==> src/rtl/axi_arb_pkg.sv <==
// Shared types and constants for the AXI read/write channel arbiters.
// Slave map: S0 at ARADDR[31:16]=0x0000, S1 at 0x0001, all else default slave.
package axi_arb_pkg;

    localparam int AXI_ADDR_HI_W = 16;
    localparam int AXI_LEN_BITS  = 4;

    typedef enum logic [1:0] {
        ARB_IDLE = 2'd0,
        ARB_AR   = 2'd1,
        ARB_R    = 2'd2
    } arb_state_e;

    localparam logic [1:0] SEL_S0  = 2'b00;
    localparam logic [1:0] SEL_S1  = 2'b01;
    localparam logic [1:0] SEL_DEF = 2'b10;

    localparam logic [AXI_ADDR_HI_W-1:0] SLV0_BASE = 16'h0000;
    localparam logic [AXI_ADDR_HI_W-1:0] SLV1_BASE = 16'h0001;

    function automatic logic [1:0] sel_decode(
        input logic [AXI_ADDR_HI_W-1:0] addr_hi
    );
        logic [1:0] sel;
        sel = SEL_DEF;
        if (addr_hi == SLV0_BASE) sel = SEL_S0;
        else if (addr_hi == SLV1_BASE) sel = SEL_S1;
        return sel;
    endfunction

endpackage

==> src/rtl/axi_read_arbiter_rr_arb2.sv <==
// Two-requester round-robin picker; the pointer names the favoured
// requester on a tie and moves only when the owner strobes upd.
module rr_arb2 (
    input  logic       clk,
    input  logic       rst,
    input  logic [1:0] req,
    input  logic       upd,
    input  logic       upd_idx,
    output logic       gnt_vld,
    output logic       gnt_idx
);

    logic ptr_q, ptr_d;

    always_comb begin
        gnt_vld = |req;
        gnt_idx = (&req) ? ptr_q : req[1];
        ptr_d   = ptr_q;
        if (upd) ptr_d = ~upd_idx;
    end

    always_ff @(posedge clk) begin
        if (rst) ptr_q <= 1'b0;
        else     ptr_q <= ptr_d;
    end

endmodule

==> src/rtl/axi_read_arbiter.sv <==
// Read-path arbiter for the 2x2 AXI crossbar: RR grant, decode, beat check.
// Define READ_ARB_TIMEOUT_EN to add the idle-beat watchdog (arb_timeout).
module axi_read_arbiter
    import axi_arb_pkg::*;
#(
    parameter int ADDR_HI_W   = AXI_ADDR_HI_W,
    parameter int LEN_W       = AXI_LEN_BITS,
    parameter int TIMEOUT_CYC = 256
) (
    input  logic                 clk,
    input  logic                 rst,
    input  logic                 ARVALID_M0,
    input  logic                 ARVALID_M1,
    input  logic [ADDR_HI_W-1:0] ARADDR_HI_M0,
    input  logic [ADDR_HI_W-1:0] ARADDR_HI_M1,
    input  logic [LEN_W-1:0]     ARLEN_M0,
    input  logic [LEN_W-1:0]     ARLEN_M1,
    input  logic                 ARREADY_SEL,
    input  logic                 RVALID_SEL,
    input  logic                 RLAST_SEL,
    input  logic                 RREADY_GNT,
    output logic                 grant_m0,
    output logic                 grant_m1,
    output logic [1:0]           slave_sel,
    output logic                 ar_en,
    output logic                 r_en,
    output logic [LEN_W-1:0]     beat_cnt,
    output logic                 err_len,
    output logic                 arb_timeout
);

    arb_state_e       state_q, state_d;
    logic             mst_q, mst_d;
    logic [1:0]       sel_q, sel_d;
    logic [LEN_W-1:0] len_q, len_d;
    logic [LEN_W-1:0] beat_q, beat_d;
    logic             gnt0_q, gnt0_d;
    logic             gnt1_q, gnt1_d;
    logic             ar_en_q, ar_en_d;
    logic             r_en_q, r_en_d;
    logic             err_q, err_d;

    logic             pick_vld, pick_idx;
    logic             upd;
    logic             ar_hs, r_hs, done;

`ifdef READ_ARB_TIMEOUT_EN
    localparam int WD_W = (TIMEOUT_CYC > 2) ? $clog2(TIMEOUT_CYC) : 1;
    localparam logic [WD_W-1:0] WD_MAX = WD_W'(TIMEOUT_CYC - 1);
    logic [WD_W-1:0] wd_q, wd_d;
    logic            to_q, to_d;
`endif

    rr_arb2 u_rr (
        .clk     (clk),
        .rst     (rst),
        .req     ({ARVALID_M1, ARVALID_M0}),
        .upd     (upd),
        .upd_idx (mst_q),
        .gnt_vld (pick_vld),
        .gnt_idx (pick_idx)
    );

    always_comb begin
        state_d = state_q;
        mst_d   = mst_q;
        sel_d   = sel_q;
        len_d   = len_q;
        beat_d  = beat_q;
        gnt0_d  = gnt0_q;
        gnt1_d  = gnt1_q;
        ar_en_d = ar_en_q;
        r_en_d  = r_en_q;
        err_d   = 1'b0;
        upd     = 1'b0;
        done    = 1'b0;
        ar_hs   = (mst_q ? ARVALID_M1 : ARVALID_M0) && ARREADY_SEL;
        r_hs    = RVALID_SEL && RREADY_GNT;
`ifdef READ_ARB_TIMEOUT_EN
        wd_d    = '0;
        to_d    = 1'b0;
`endif

        unique case (state_q)
            ARB_IDLE: begin
                if (pick_vld) begin
                    state_d = ARB_AR;
                    mst_d   = pick_idx;
                    sel_d   = sel_decode(pick_idx ? ARADDR_HI_M1
                                                  : ARADDR_HI_M0);
                    len_d   = pick_idx ? ARLEN_M1 : ARLEN_M0;
                    gnt0_d  = ~pick_idx;
                    gnt1_d  = pick_idx;
                    ar_en_d = 1'b1;
                    beat_d  = '0;
                end
            end
            ARB_AR: begin
                if (ar_hs) begin
                    state_d = ARB_R;
                    ar_en_d = 1'b0;
                    r_en_d  = 1'b1;
                    beat_d  = '0;
                end
            end
            ARB_R: begin
                if (r_hs) begin
                    if (RLAST_SEL) begin
                        err_d = (beat_q != len_q);
                        done  = 1'b1;
                    end else if (beat_q != '1) begin
                        beat_d = beat_q + 1'b1;
                    end
                end
            end
            default: state_d = ARB_IDLE;
        endcase

`ifdef READ_ARB_TIMEOUT_EN
        if (state_q != ARB_IDLE) begin
            if ((state_q == ARB_AR && ar_hs) || (state_q == ARB_R && r_hs))
                wd_d = '0;
            else if (wd_q == WD_MAX && !done) begin
                to_d = 1'b1;
                done = 1'b1;
            end else
                wd_d = wd_q + 1'b1;
        end
`endif

        // Burst end (RLAST or watchdog): release the path, hand priority over.
        if (done) begin
            upd     = 1'b1;
            state_d = ARB_IDLE;
            gnt0_d  = 1'b0;
            gnt1_d  = 1'b0;
            ar_en_d = 1'b0;
            r_en_d  = 1'b0;
            sel_d   = SEL_S0;
            beat_d  = '0;
        end
    end

    always_ff @(posedge clk) begin
        if (rst) begin
            state_q <= ARB_IDLE;
            mst_q   <= 1'b0;
            sel_q   <= SEL_S0;
            len_q   <= '0;
            beat_q  <= '0;
            gnt0_q  <= 1'b0;
            gnt1_q  <= 1'b0;
            ar_en_q <= 1'b0;
            r_en_q  <= 1'b0;
            err_q   <= 1'b0;
`ifdef READ_ARB_TIMEOUT_EN
            wd_q    <= '0;
            to_q    <= 1'b0;
`endif
        end else begin
            state_q <= state_d;
            mst_q   <= mst_d;
            sel_q   <= sel_d;
            len_q   <= len_d;
            beat_q  <= beat_d;
            gnt0_q  <= gnt0_d;
            gnt1_q  <= gnt1_d;
            ar_en_q <= ar_en_d;
            r_en_q  <= r_en_d;
            err_q   <= err_d;
`ifdef READ_ARB_TIMEOUT_EN
            wd_q    <= wd_d;
            to_q    <= to_d;
`endif
        end
    end

    assign grant_m0  = gnt0_q;
    assign grant_m1  = gnt1_q;
    assign slave_sel = sel_q;
    assign ar_en     = ar_en_q;
    assign r_en      = r_en_q;
    assign beat_cnt  = beat_q;
    assign err_len   = err_q;
`ifdef READ_ARB_TIMEOUT_EN
    assign arb_timeout = to_q;
`else
    assign arb_timeout = 1'b0;
`endif

endmodule
==> config.mk <==
export PLATFORM = ihp-sg13g2
export DESIGN_NAME = axi_read_arbiter
export DESIGN_NICKNAME = d
export VERILOG_FILES = /design/src/rtl/axi_arb_pkg.sv /design/src/rtl/axi_read_arbiter_rr_arb2.sv /design/src/rtl/axi_read_arbiter.sv
export SDC_FILE = /design/constraint.sdc
export NUM_CORES = 1
export LEC_CHECK = 0
export BUFFER_PORTS_ARGS = -buffer_cell sg13g2_buf_2
export CORE_MARGIN = 25
export CORE_UTILIZATION = 45
export CTS_BUF_LIST = sg13g2_buf_2 sg13g2_buf_4 sg13g2_buf_8
export DETAILED_ROUTE_END_ITERATION = 6
export PLACE_DENSITY = 0.79
export SYNTH_ARGS = -nofsm -noshare
export SYNTH_HDL_FRONTEND = slang
export SYNTH_SLANG_ARGS = --single-unit
==> constraint.sdc <==
create_clock -name clk -period 1.25 [get_ports clk]
set_input_delay 0.125 -clock clk [delete_from_list [all_inputs] [get_ports clk]]
set_output_delay 0.125 -clock clk [all_outputs]
set_load 0.02 [all_outputs]
# Word level (Yosys, flattened, before mapping)
# Index checks and enable logic that the tools add are counted.
# totals
regBits	19
input_bits	48
out_inout_bits	12
elab_cells	64
# op_classes
add_sub_neg	1
n_eq_ne	10
muxes	22
bitwise_logic	5
n_reduce_logical	15
# ops
op	count
2-to-1 mux 4 bit	6
== test 16 x 1 -> 1 bit, second input constant	1
logical NOT 16 bit	1
2-to-1 mux 16 bit	1
case mux 4 bit (3 select lines)	1
!= test 2 bit, second input constant	5
2-to-1 mux 1 bit	8
2-to-1 mux 2 bit	4
case mux 2 bit (3 select lines)	1
AND reduction 2 bit	3
AND reduction 3 bit	2
AND reduction 6 bit	1
NOT 1 bit	5
adder 4 x 1 -> 4 bit, second input constant	1
!= test 4 bit	1
!= test 4 bit, second input constant	1
OR reduction 2 bit	2
OR reduction 4 bit	1
nonzero test 3 bit	1
== test 2 x 1 -> 1 bit, second input constant	1
== test 2 bit, second input constant	1
logical AND 1 bit	2
logical NOT 2 bit	1
case mux 1 bit (2 select lines)	1
nonzero test 2 bit	1

# Logic depth before layout (Yosys ltp)
# Gate-level depths: netlist (run 1).
# logic_depth
ltp_word	6
ltp_mapped	5

# Modules after synthesis
# From an unflattened synthesis (run 1), not the netlist that was laid out.
# unflattened
hier_cells	131
area_unflattened_um2	2079.2
# by_module_without_submodules
mod	instances	cells_each	area_per_inst_um2
axi_read_arbiter	1	123	1963.1
rr_arb2	1	8	116.1

# Worst setup path after synthesis (run 1)
# OpenSTA, ideal clock, no wires.
# synth_timing
path_type	register to register
from	reg beat_q[0] (netlist: beat_cnt[0])
to	reg beat_q[1] (netlist: beat_cnt[1])
arrival_ps	812
setup_slack_ps	317
path_stages_with_launch	6
path_cell_list	dfrbpq_1 and4_2 nor4_2 a21oi_1 or2_1 a21oi_2
# synth_between
elab_chain_len	5
word_cells_on_any_way	8
cone_classes	1 x add/sub; 2 x eq/ne; 4 x mux; 1 x reduce/logical
# synth_rtl
element	line	rtl
start: declaration	axi_read_arbiter.sv:36	logic [LEN_W-1:0] beat_q, beat_d;
start signal: assignment	axi_read_arbiter.sv:165	beat_q <= beat_d;
adder 4 x 1 -> 4 bit	axi_read_arbiter.sv:112	beat_d = beat_q + 1'b1;
2-to-1 mux 4 bit	axi_read_arbiter.sv:111	end else if (beat_q != '1) begin
2-to-1 mux 4 bit	axi_read_arbiter.sv:108	if (RLAST_SEL) begin
2-to-1 mux 4 bit	axi_read_arbiter.sv:107	if (r_hs) begin
case mux 4 bit (3 select lines)	axi_read_arbiter.sv:84	unique case (state_q)
# Several ways; a longest one is shown, not always the timed one. The select of a mux whose other input is x is not followed.
# A chain may end at the register's enable or synchronous reset.

# Final worst setup path (run 1)
# layout_timing
from	reg state_q[0]
to	reg len_q[2]
# layout_between
elab_chain_len	2
# layout_rtl
element	line	rtl
start: declaration	axi_read_arbiter.sv:32	arb_state_e state_q, state_d;
start signal: assignment	axi_read_arbiter.sv:161	state_q <= state_d;
logical NOT 2 bit	axi_read_arbiter.sv:84	
AND reduction 2 bit (no source line)	--	
end signal: assignment	axi_read_arbiter.sv:164	len_q <= len_d;
end: declaration	axi_read_arbiter.sv:35	logic [LEN_W-1:0] len_q, len_d;
# Every way passes these cells.

==> results of run 1 <==
[cells by family after synthesis]
kind of cell           after synthesis  share of synthesized area
AND/OR/NAND/NOR                     58                     0.2826
AO/OA/AOI/OAI                       30                     0.1521
flip-flops                          19                     0.4849
XOR/XNOR                             4                    0.03025
buffers and inverters                4                    0.01418
multiplexers                         3                    0.02836
other                                2                   0.007562
[stage by stage]
step           instances  total power, mW  hold WS (ps)
2_1_floorplan        138           0.9809         177.7
3_3_place_gp         196            1.061         282.6
3_5_place_dp         196            1.067         298.5
4_1_cts              202            1.268         99.38
5_1_grt              202            1.318         87.18
6_report             202            1.263         107.9
[state kept, by name, summed over array words and instances (netlist names), 2 cells and up]
register / cells
len_q: 4
slave_sel: 2
state_q: 2
beat_cnt: 4
[area by class of cell]
| cell class | count | area (um^2) |
|---|---|---|
| clock inverters | 1 | 5.443 |
| inverters | 2 | 10.89 |
| tie cells | 20 | 145.2 |
| flip-flops and latches | 19 | 930.8 |
| clock buffers | 5 | 45.36 |
| multi-input cells | 95 | 947.1 |
| repair buffers | 60 | 540.7 |
| fillers | 206 | 1294 |
[power by group through the flow]
stage          clock (mW)  sequential, mW  combinational [mW]
2_1_floorplan           0           0.891              0.0902
3_3_place_gp            0           0.885               0.175
3_5_place_dp            0           0.887               0.180
4_1_cts             0.214           0.873               0.181
5_1_grt             0.240           0.875               0.203
6_report            0.207           0.874               0.182
[path summary, 6_finish.rpt]
| kind | from | to | slack [ps] | depth (start not counted) |
|---|---|---|---|---|
| worst min-delay path | rst | len_q[3]$_SDFFE_PP0P_ | 110 | 2 |
| worst min register to register | slave_sel[0]$_SDFFE_PP0P_ | slave_sel[0]$_SDFFE_PP0P_ | 310 | 2 |
| worst max register to register | state_q[0]$_SDFFE_PP0P_ | len_q[2]$_SDFFE_PP0P_ | 200 | 5 |
| worst max-delay path | state_q[0]$_SDFFE_PP0P_ | len_q[2]$_SDFFE_PP0P_ | 200 | 5 |
[metal layers]
metal,routed length (um),track usage,up-vias
Metal3,2429,0.09112,31
Metal5,0,0,-
Metal2,2562,0.1284,482
Metal1,-,-,592
Metal4,155,0.0006775,0
[cells in the mapped netlist]
cell type   n
a21o_1      1
a21oi_1    18
a21oi_2     1
a22oi_1     6
and2_1      5
and4_2      1
buf_1       1
buf_2       1
dfrbpq_1   19
inv_1       2
mux2_1      3
nand2_1    12
nand2_2     1
nand2b_1    4
nand2b_2    1
nand3_1     2
nand3b_1    2
nand4_1     2
nor2_1      9
nor2_2      1
nor2b_1     1
nor3_1      5
nor4_1      8
nor4_2      1
o21ai_1     4
or2_1       3
tiehi       1
tielo       1
xor2_1      4
[worst register-to-register path: cells and delay by family (launching register included)]
kind               cells  stage delay [ps]
and+or+nand+nor        3              530
DFF                    1              230
AOI/OAI and AO/OA      2              180
==> metrics.csv, run 1 <==
stage;metric;value;unit
status;outcome;finished, final reports clean;
route;WL per Instance;25.48;um
power_and_ir_drop;worst vdd ir;4.615;mV
cells_and_area;commonest non-fill, non-tap cell in the layout;buf_2;
global_routing;gr usage total;0.05405;
cells_and_area;ANT cells;0;
global_routing;total gr overflow;0;
placed_design;Post-Place Worst Slack;220.5;ps
critical_path;maximum fanout along the worst path;7;
global_routing;vias in the first global route;1147;
cells_and_area;share of cells above drive strength 1;0.3416;
clocking;CTS tree;done;
clocking;Root Buffer;buf_2;
logic_synthesis;post-synthesis register bit count;19;
power_and_ir_drop;leakage power;93.87;nW
clocking;Clk pin slew, worst setup/hold paths;60;ps
floorplanning;Chip Width;115.3;um
critical_path;Critical-path top delay cell;dfrbpq_1;
clocking;# resized after CTS;0;
cells_and_area;design area;2625;um^2
cells_and_area;Syn-to-layout area delta;36.77;%
critical_path;CP Buf/Inv Count;0;
logic_synthesis;Yosys warnings;1;
clocking;Inserted Clock Buffers;5;
power_and_ir_drop;pwr dens;481.0;nW/um^2
timing;minimum period implied by the final worst setup slack;1055;ps
critical_path;CP most frequent cell;and2_1;
critical_path;critical path class;register to register;
timing;Slew headroom;0.8888;
job;maxcap violations;0;
global_routing;pin count of the biggest net entering global routing;9;
logic_synthesis;post-synthesis sequential area ratio;0.4849;
placed_design;IO Port Bufs;58;
clocking;htree depth;2;
placed_design;DP Area;2575;um^2
critical_path;Critical Path RT;1320;ps
logic_synthesis;Synth top area share;0.4849;
route;DR vias;1105;
logic_synthesis;synth top area cells;dfrbpq_1 48%, a21oi_1 8.5%, nand2_1 4.5%, nor4_1 4.5%, nor2_1 3.4%;
global_routing;first-pass GRT wire length;7848;um
route;DRT iter0 DRCs;58;
timing;Max Clk Rate;948.3;MHz
timing;Fin. Hold Viols;0;
placed_design;RePlAce Congestion;0.6013;
cells_and_area;Layout Nets;251;
power_and_ir_drop;Int Pwr;1.029;mW
floorplanning;I/O Pins;60;
power_and_ir_drop;NetSw;0.2332;mW
critical_path;CP endpoint kind;register;
floorplanning;Initial Utilization;0.4898;
floorplanning;core area;3919;um^2
critical_path;Setup crit start kind;register;
power_and_ir_drop;register share of total power;0.692;
logic_synthesis;cell count after synthesis;120;
critical_path;Arr. time, crit path;1120;ps
clocking;maximum clock path buffer count;2;
logic_synthesis;post-synthesis cell type count;29;
min_path;Hold WC Path Type;input port to register;
cells_and_area;final core occ;0.6699;
power_and_ir_drop;Clock power frac;0.164;
timing;Slew @ Worst Pin;278.7;ps
floorplanning;Well Taps;0;
route;Final ANT Viol Nets;0;
timing;RSZ-0062 raised after global routing;false;
logic_synthesis;post-synthesis instance area;1920;um^2
timing;fin crit share;0.8436;
cells_and_area;most frequent cells in the layout;63 x buf_2, 19 x dfrbpq_1, 19 x tiehi, 18 x a21oi_1, 12 x nand2_1;
floorplanning;Die Area;13300;um^2
floorplanning;die height;115.3;um
logic_synthesis;area leader, netlist;dfrbpq_1;
clocking;Clock Latency Late Sink;190;ps
power_and_ir_drop;power share of the combinational group;0.144;
route;drt pass-1 iters;5;
power_and_ir_drop;Sw Ratio;0.1847;
critical_path;crit-path cells;nor2_1 -> and2_1 -> and2_1 -> a22oi_1 -> a21oi_1;
floorplanning;row cnt;16;
global_routing;initial antenna violation count;0;
clocking;CTS sink cnt;19;
logic_synthesis;post-synthesis area per instance;16.00;um^2
timing;final setup vio count;0;
placed_design;HPWL after DPL;4471;um
timing;max-fanout violation count;0;
route;Post-route DRC;0;
route;Post-Route WL;5147;um
timing;Max Slew Vio Count;0;
timing;final setup TNS;0;ps
timing;Final WS setup;195.5;ps
timing;clk_skew;5.915;ps
critical_path;family with the most delay on the worst path;simple AND/OR/NAND/NOR gates;
clocking;CTS Hold Bufs;0;
clocking;Post-CTS Setup Bufs;0;
route;Vias/cell;5.470;
critical_path;CP peak stage delay;230;ps
Power figures use the tool's default switching activity.
==> run 2, diff against run 1 <==
clock period = 1.1 ns   (was 1.25 ns; I/O delays follow)
==> metrics.csv, run 2 (synthesis results as in run 1) <==
stage;metric;value;unit
cells_and_area;area occupied by multi-input gates;947.1;um^2
power_and_ir_drop;pwr dens;544.0;nW/um^2
placed_design;RePlAce Congestion;0.6175;
route;Post-Route WL;5536;um
route;drt pass-1 iters;4;
clocking;Root Buffer;buf_2;
floorplanning;Initial Utilization;0.4898;
cells_and_area;most frequent cells in the layout;64 x buf_2, 19 x dfrbpq_1, 19 x tiehi, 18 x a21oi_1, 12 x nand2_1;
timing;Max Slew Vio Count;0;
clocking;# resized after CTS;0;
route;Final ANT Viol Nets;0;
global_routing;gr usage total;0.05805;
critical_path;maximum fanout along the worst path;6;
floorplanning;Die Area;13300;um^2
route;WL Metal2;2799;um
timing;Slew headroom;0.9001;
timing;minimum period implied by the final worst setup slack;1023;ps
clocking;CTS tree;done;
cells_and_area;Register Area;930.8;um^2
clocking;Clock Latency Late Sink;200;ps
timing;RSZ-0062 raised after global routing;false;
global_routing;total gr overflow;0;
timing;final setup vio count;0;
critical_path;Arr. time, crit path;1070;ps
power_and_ir_drop;worst vdd ir;3.513;mV
cells_and_area;Syn-to-layout area delta;39.89;%
cells_and_area;ANT cells;0;
floorplanning;I/O Pins;60;
global_routing;initial antenna violation count;0;
route;WL per Instance;26.36;um
clocking;maximum clock path buffer count;2;
critical_path;Setup crit start kind;register;
critical_path;Critical Path RT;1140;ps
route;Metal3 routed WL;2612;um
route;Vias/cell;5.390;
clocking;Inserted Clock Buffers;5;
timing;Fin. Hold Viols;0;
clocking;Clk pin slew, worst setup/hold paths;60;ps
route;Post-route DRC;0;
cells_and_area;share of cells above drive strength 1;0.3333;
cells_and_area;FILL cells;199;
min_path;Hold WC Path Type;input port to register;
job;maxcap violations;0;
route;DR vias;1132;
timing;max-fanout violation count;0;
floorplanning;row cnt;16;
critical_path;CP endpoint kind;register;
floorplanning;Chip Width;115.3;um
timing;Max Clk Rate;977.7;MHz
status;outcome;finished, final reports clean;
route;Metal4 routed WL;124;um
cells_and_area;commonest non-fill, non-tap cell in the layout;buf_2;
global_routing;vias in the first global route;1192;
global_routing;pin count of the biggest net entering global routing;9;
placed_design;HPWL after DPL;4717;um
timing;clk_skew;8.949;ps
timing;final setup TNS;0;ps
power_and_ir_drop;Final Total Pwr;1.461;mW
critical_path;R2R Setup Slk;80;ps
power_and_ir_drop;leakage power;91.25;nW
critical_path;critical path class;register to register;
placed_design;IO Port Bufs;58;
timing;fin crit share;0.9298;
floorplanning;Well Taps;0;
timing;Hold WS;87.83;ps
global_routing;first-pass GRT wire length;8388;um
clocking;CTS sink cnt;19;
floorplanning;die height;115.3;um
timing;Slew @ Worst Pin;250.5;ps
clocking;htree depth;2;
floorplanning;core area;3919;um^2
route;DRT iter0 DRCs;80;
cells_and_area;Layout Nets;259;
cells_and_area;final core occ;0.6852;
-- run 2: changes by cell type in the layout (fill, tap and decap cells not counted), sizes merged --
cell | before | now
buf | 65 | 73
-- run 2: routing by layer --
metal   share of wire  GRT usage  vias to the layer above
Metal2           0.51     0.1392                      503
Metal5              0          0                        -
Metal4          0.022   0.002033                        0
Metal1              -          -                      608
Metal3           0.47    0.09584                       21
-- run 2: worst paths after layout --
kind                           start                  endpoint  cells after the start
min                              rst     len_q[0]$_SDFFE_PP0P_                      2
max reg2reg  state_q[1]$_SDFFE_PP0P_  beat_cnt[2]$_SDFFE_PP0P_                      5
max          state_q[1]$_SDFFE_PP0P_  beat_cnt[2]$_SDFFE_PP0P_                      5
min reg2reg        r_en$_SDFFE_PP0P_         r_en$_SDFFE_PP0P_                      2
-- run 2: final cells by class --
class,instances,share of cell area
multi-input combinational,95,0.3527
timing repair buffer,68,0.2236
clock inverter,1,0.002027
clock buffer,5,0.01689
sequential,19,0.3466
tie,20,0.05405
inverter,2,0.004054
-- run 2: timing repair --
item                                    4_1_cts  5_1_grt
setup buffers                                 0        3
hold buffers                                  0        0
endpoints found under the setup margin        0        4
-- run 2: power by group --
part | internal, mW | switching, mW | total, mW
clock network | 0.0934 | 0.161 | 0.254
logic | 0.105 | 0.111 | 0.216
registers | 0.973 | 0.0174 | 0.991
-- run 2: per-stage QoR --
stage,setup slack [ps],cells,area [um^2]
floorplan,166.6,138,2050
global placement,136.3,201,2613
detailed placement,72.30,201,2613
CTS,44.32,207,2664
global route,7.456,210,2685
finish,77.20,210,2685
-- run 2: critical path: stages (launching register included) --
cell and delay (ps):
dfrbpq_1 250, nor2_1 110, a22oi_1 150, nand2b_1 130, a21oi_1 70, nor3_1 150
==> run 3, diff against run 2 <==
PLACE_DENSITY = 0.78   (was 0.79)
SETUP_SLACK_MARGIN = 0.3   (was default)
SYNTH_HIERARCHICAL = 1   (was default)
==> metrics.csv, run 3 <==
stage;metric;value;unit
placed_design;IO Port Bufs;58;
timing;minimum period implied by the final worst setup slack;974.5;ps
global_routing;gr usage total;0.05591;
timing;Fin. Hold Viols;0;
floorplanning;Initial Utilization;0.4815;
placed_design;RePlAce Congestion;0.6326;
critical_path;R2R Setup Slk;130;ps
placed_design;HPWL after DPL;4499;um
clocking;Root Buffer;buf_2;
route;Vias/cell;5.185;
critical_path;CP peak stage delay;220;ps
cells_and_area;FILL cells;210;
logic_synthesis;Post-synth top cells;19 x dfrbpq_1, 12 x nand2_1, 12 x nor2_1;
timing;final setup vio count;0;
route;Post-Route WL;5712;um
logic_synthesis;post-synthesis cell type count;33;
logic_synthesis;most frequent cell after synthesis;dfrbpq_1;
cells_and_area;ANT cells;0;
timing;Max Clk Rate;1026;MHz
timing;Slew headroom;0.9293;
critical_path;critical path class;register to register;
floorplanning;Chip Width;118.0;um
critical_path;crit-path cells;nand2b_1 -> nor3_2 -> nand3_1 -> a221oi_1;
floorplanning;die height;118.0;um
global_routing;total gr overflow;0;
floorplanning;row cnt;17;
clocking;Inserted Clock Buffers;5;
logic_synthesis;Synth top area share;0.4477;
floorplanning;Die Area;13920;um^2
placed_design;Post-Place Worst Slack;100.1;ps
floorplanning;Well Taps;0;
clocking;Clock Latency Late Sink;190;ps
timing;Max Slew Vio Count;0;
cells_and_area;most frequent cells in the layout;70 x buf_2, 23 x buf_1, 19 x tiehi, 12 x dfrbpq_1;
logic_synthesis;area leader, netlist;dfrbpq_1;
power_and_ir_drop;Final Total Pwr;1.518;mW
global_routing;vias in the first global route;1269;
clocking;maximum clock path buffer count;2;
critical_path;Critical-path top delay cell;dfrbpq_2;
cells_and_area;commonest non-fill, non-tap cell in the layout;buf_2;
job;maxcap violations;0;
power_and_ir_drop;pwr dens;496.2;nW/um^2
power_and_ir_drop;leakage power;96.76;nW
global_routing;initial antenna violation count;0;
critical_path;Setup crit start kind;register;
timing;fin crit share;0.8859;
route;drt pass-1 iters;4;
floorplanning;I/O Pins;60;
route;Post-route DRC;0;
critical_path;Critical Path RT;1150;ps
logic_synthesis;post-synthesis register bit count;19;
power_and_ir_drop;Clock power frac;0.188;
route;Metal4 routed WL;254;um
timing;Final WS setup;125.5;ps
clocking;CTS Hold Bufs;0;
cells_and_area;final core occ;0.7084;
timing;clk_skew;9.478;ps
route;WL Metal2;2699;um
timing;final setup TNS;0;ps
route;DRT iter0 DRCs;114;
power_and_ir_drop;Sw Ratio;0.1904;
global_routing;first-pass GRT wire length;8330;um
clocking;CTS tree;done;
route;Metal3 routed WL;2757;um
clocking;htree depth;2;
power_and_ir_drop;NetSw;0.2890;mW
power_and_ir_drop;power share of the combinational group;0.158;
route;DR vias;1234;
timing;max-fanout violation count;0;
logic_synthesis;post-synthesis instance area;2079;um^2
global_routing;pin count of the biggest net entering global routing;9;
logic_synthesis;synth top area cells;dfrbpq_1 45%, nor4_1 5.2%, mux2_1 5.2%, nand2_1 4.2%, nor2_1 4.2%;
timing;RSZ-0062 raised after global routing;true;
clocking;Clk pin slew, worst setup/hold paths;60;ps
status;outcome;finished, final reports clean;
min_path;Hold WC Path Type;input port to register;
cells_and_area;Layout Nets;285;
critical_path;CP endpoint kind;register;
route;Final ANT Viol Nets;0;
route;WL per Instance;24.00;um
cells_and_area;share of cells above drive strength 1;0.4160;
power_and_ir_drop;Int Pwr;1.229;mW
route;Top Metal Used;Metal4;
timing;Slew @ Worst Pin;177.2;ps
logic_synthesis;cell count after synthesis;131;
critical_path;Arr. time, crit path;1020;ps
logic_synthesis;Yosys warnings;4;
power_and_ir_drop;register share of total power;0.654;
floorplanning;core area;4318;um^2
logic_synthesis;post-synthesis area per instance;15.87;um^2
clocking;CTS sink cnt;19;
critical_path;maximum fanout along the worst path;5;
power_and_ir_drop;worst vdd ir;3.210;mV
cells_and_area;Syn-to-layout area delta;47.12;%
logic_synthesis;Primary FF master, synth;dfrbpq_1;
logic_synthesis;post-synthesis sequential area ratio;0.4477;
## run 3: cell count changes in the layout (fill, tap and decap cells not counted), moves of 6 or more
cell / before / now
buf_1: 9 / 23
dfrbpq_2: 0 / 7
a21oi_1: 18 / 4
dfrbpq_1: 19 / 12
buf_2: 64 / 70
## run 3: metal layers
metal   up-vias  track usage
Metal5        -            0
Metal4        0            0
Metal3       44      0.09689
Metal2      523       0.1302
Metal1      667            -
## run 3: timing repair
item / in CTS / in global routing
setup endpoints to repair: 18 / 19
pin swaps: 6 / 8
setup buffers: 11 / 13
resized for setup: 10 / 11
## run 3: stage by stage
stage	cells	area [um^2]	hold WS [ps]
floorplan	148	2244	166.3
global placement	206	2732	275.1
detailed placement	206	2732	280.4
CTS	225	2910	82.07
global route	238	3059	66.71
finish	238	3059	87.79
## run 3: path summary, 6_finish.rpt
check,start,depth (start not counted),to
max,state_q[0]$_SDFFE_PP0P_,4,beat_cnt[1]$_SDFFE_PP0P_
min,rst,2,err_len$_SDFF_PP0_
max reg2reg,state_q[0]$_SDFFE_PP0P_,4,beat_cnt[1]$_SDFFE_PP0P_
min reg2reg,slave_sel[0]$_SDFFE_PP0P_,2,slave_sel[0]$_SDFFE_PP0P_
## run 3: cell type report
type | count | area, um^2 | share of cell area
Clock inverter | 1 | 5.443 | 0.001779
Clock buffer | 7 | 63.50 | 0.02076
Multi-Input combinational cell | 99 | 1110 | 0.3630
Tie cell | 20 | 145.2 | 0.04745
Inverter | 5 | 29.03 | 0.009490
Sequential cell | 19 | 943.5 | 0.3084
Timing Repair Buffer | 87 | 762.0 | 0.2491
## run 3: logic make-up after synthesis
group	synth area share
buffers and inverters	0.04538
muxes	0.05236
DFF	0.4477
other	0.01047
and+or+nand+nor	0.3220
AOI/OAI and AO/OA	0.09421
xor gates and xnor gates	0.02792
## run 3: power by group through the flow
| stage | combinational, mW | sequential, mW | clock [mW] |
|---|---|---|---|
| global placement | 0.197 | 1.01 | 0 |
| global route | 0.265 | 0.992 | 0.328 |
| CTS | 0.218 | 0.992 | 0.293 |
| detailed placement | 0.204 | 1.01 | 0 |
| finish | 0.240 | 0.992 | 0.286 |
| floorplan | 0.112 | 1.01 | 0 |
## run 3: critical path, delay by kind of cell (launching register included)
kind               cells  cell delay (ps)
DFF                    1              220
AOI/OAI and AO/OA      1              160
and+or+nand+nor        3              450
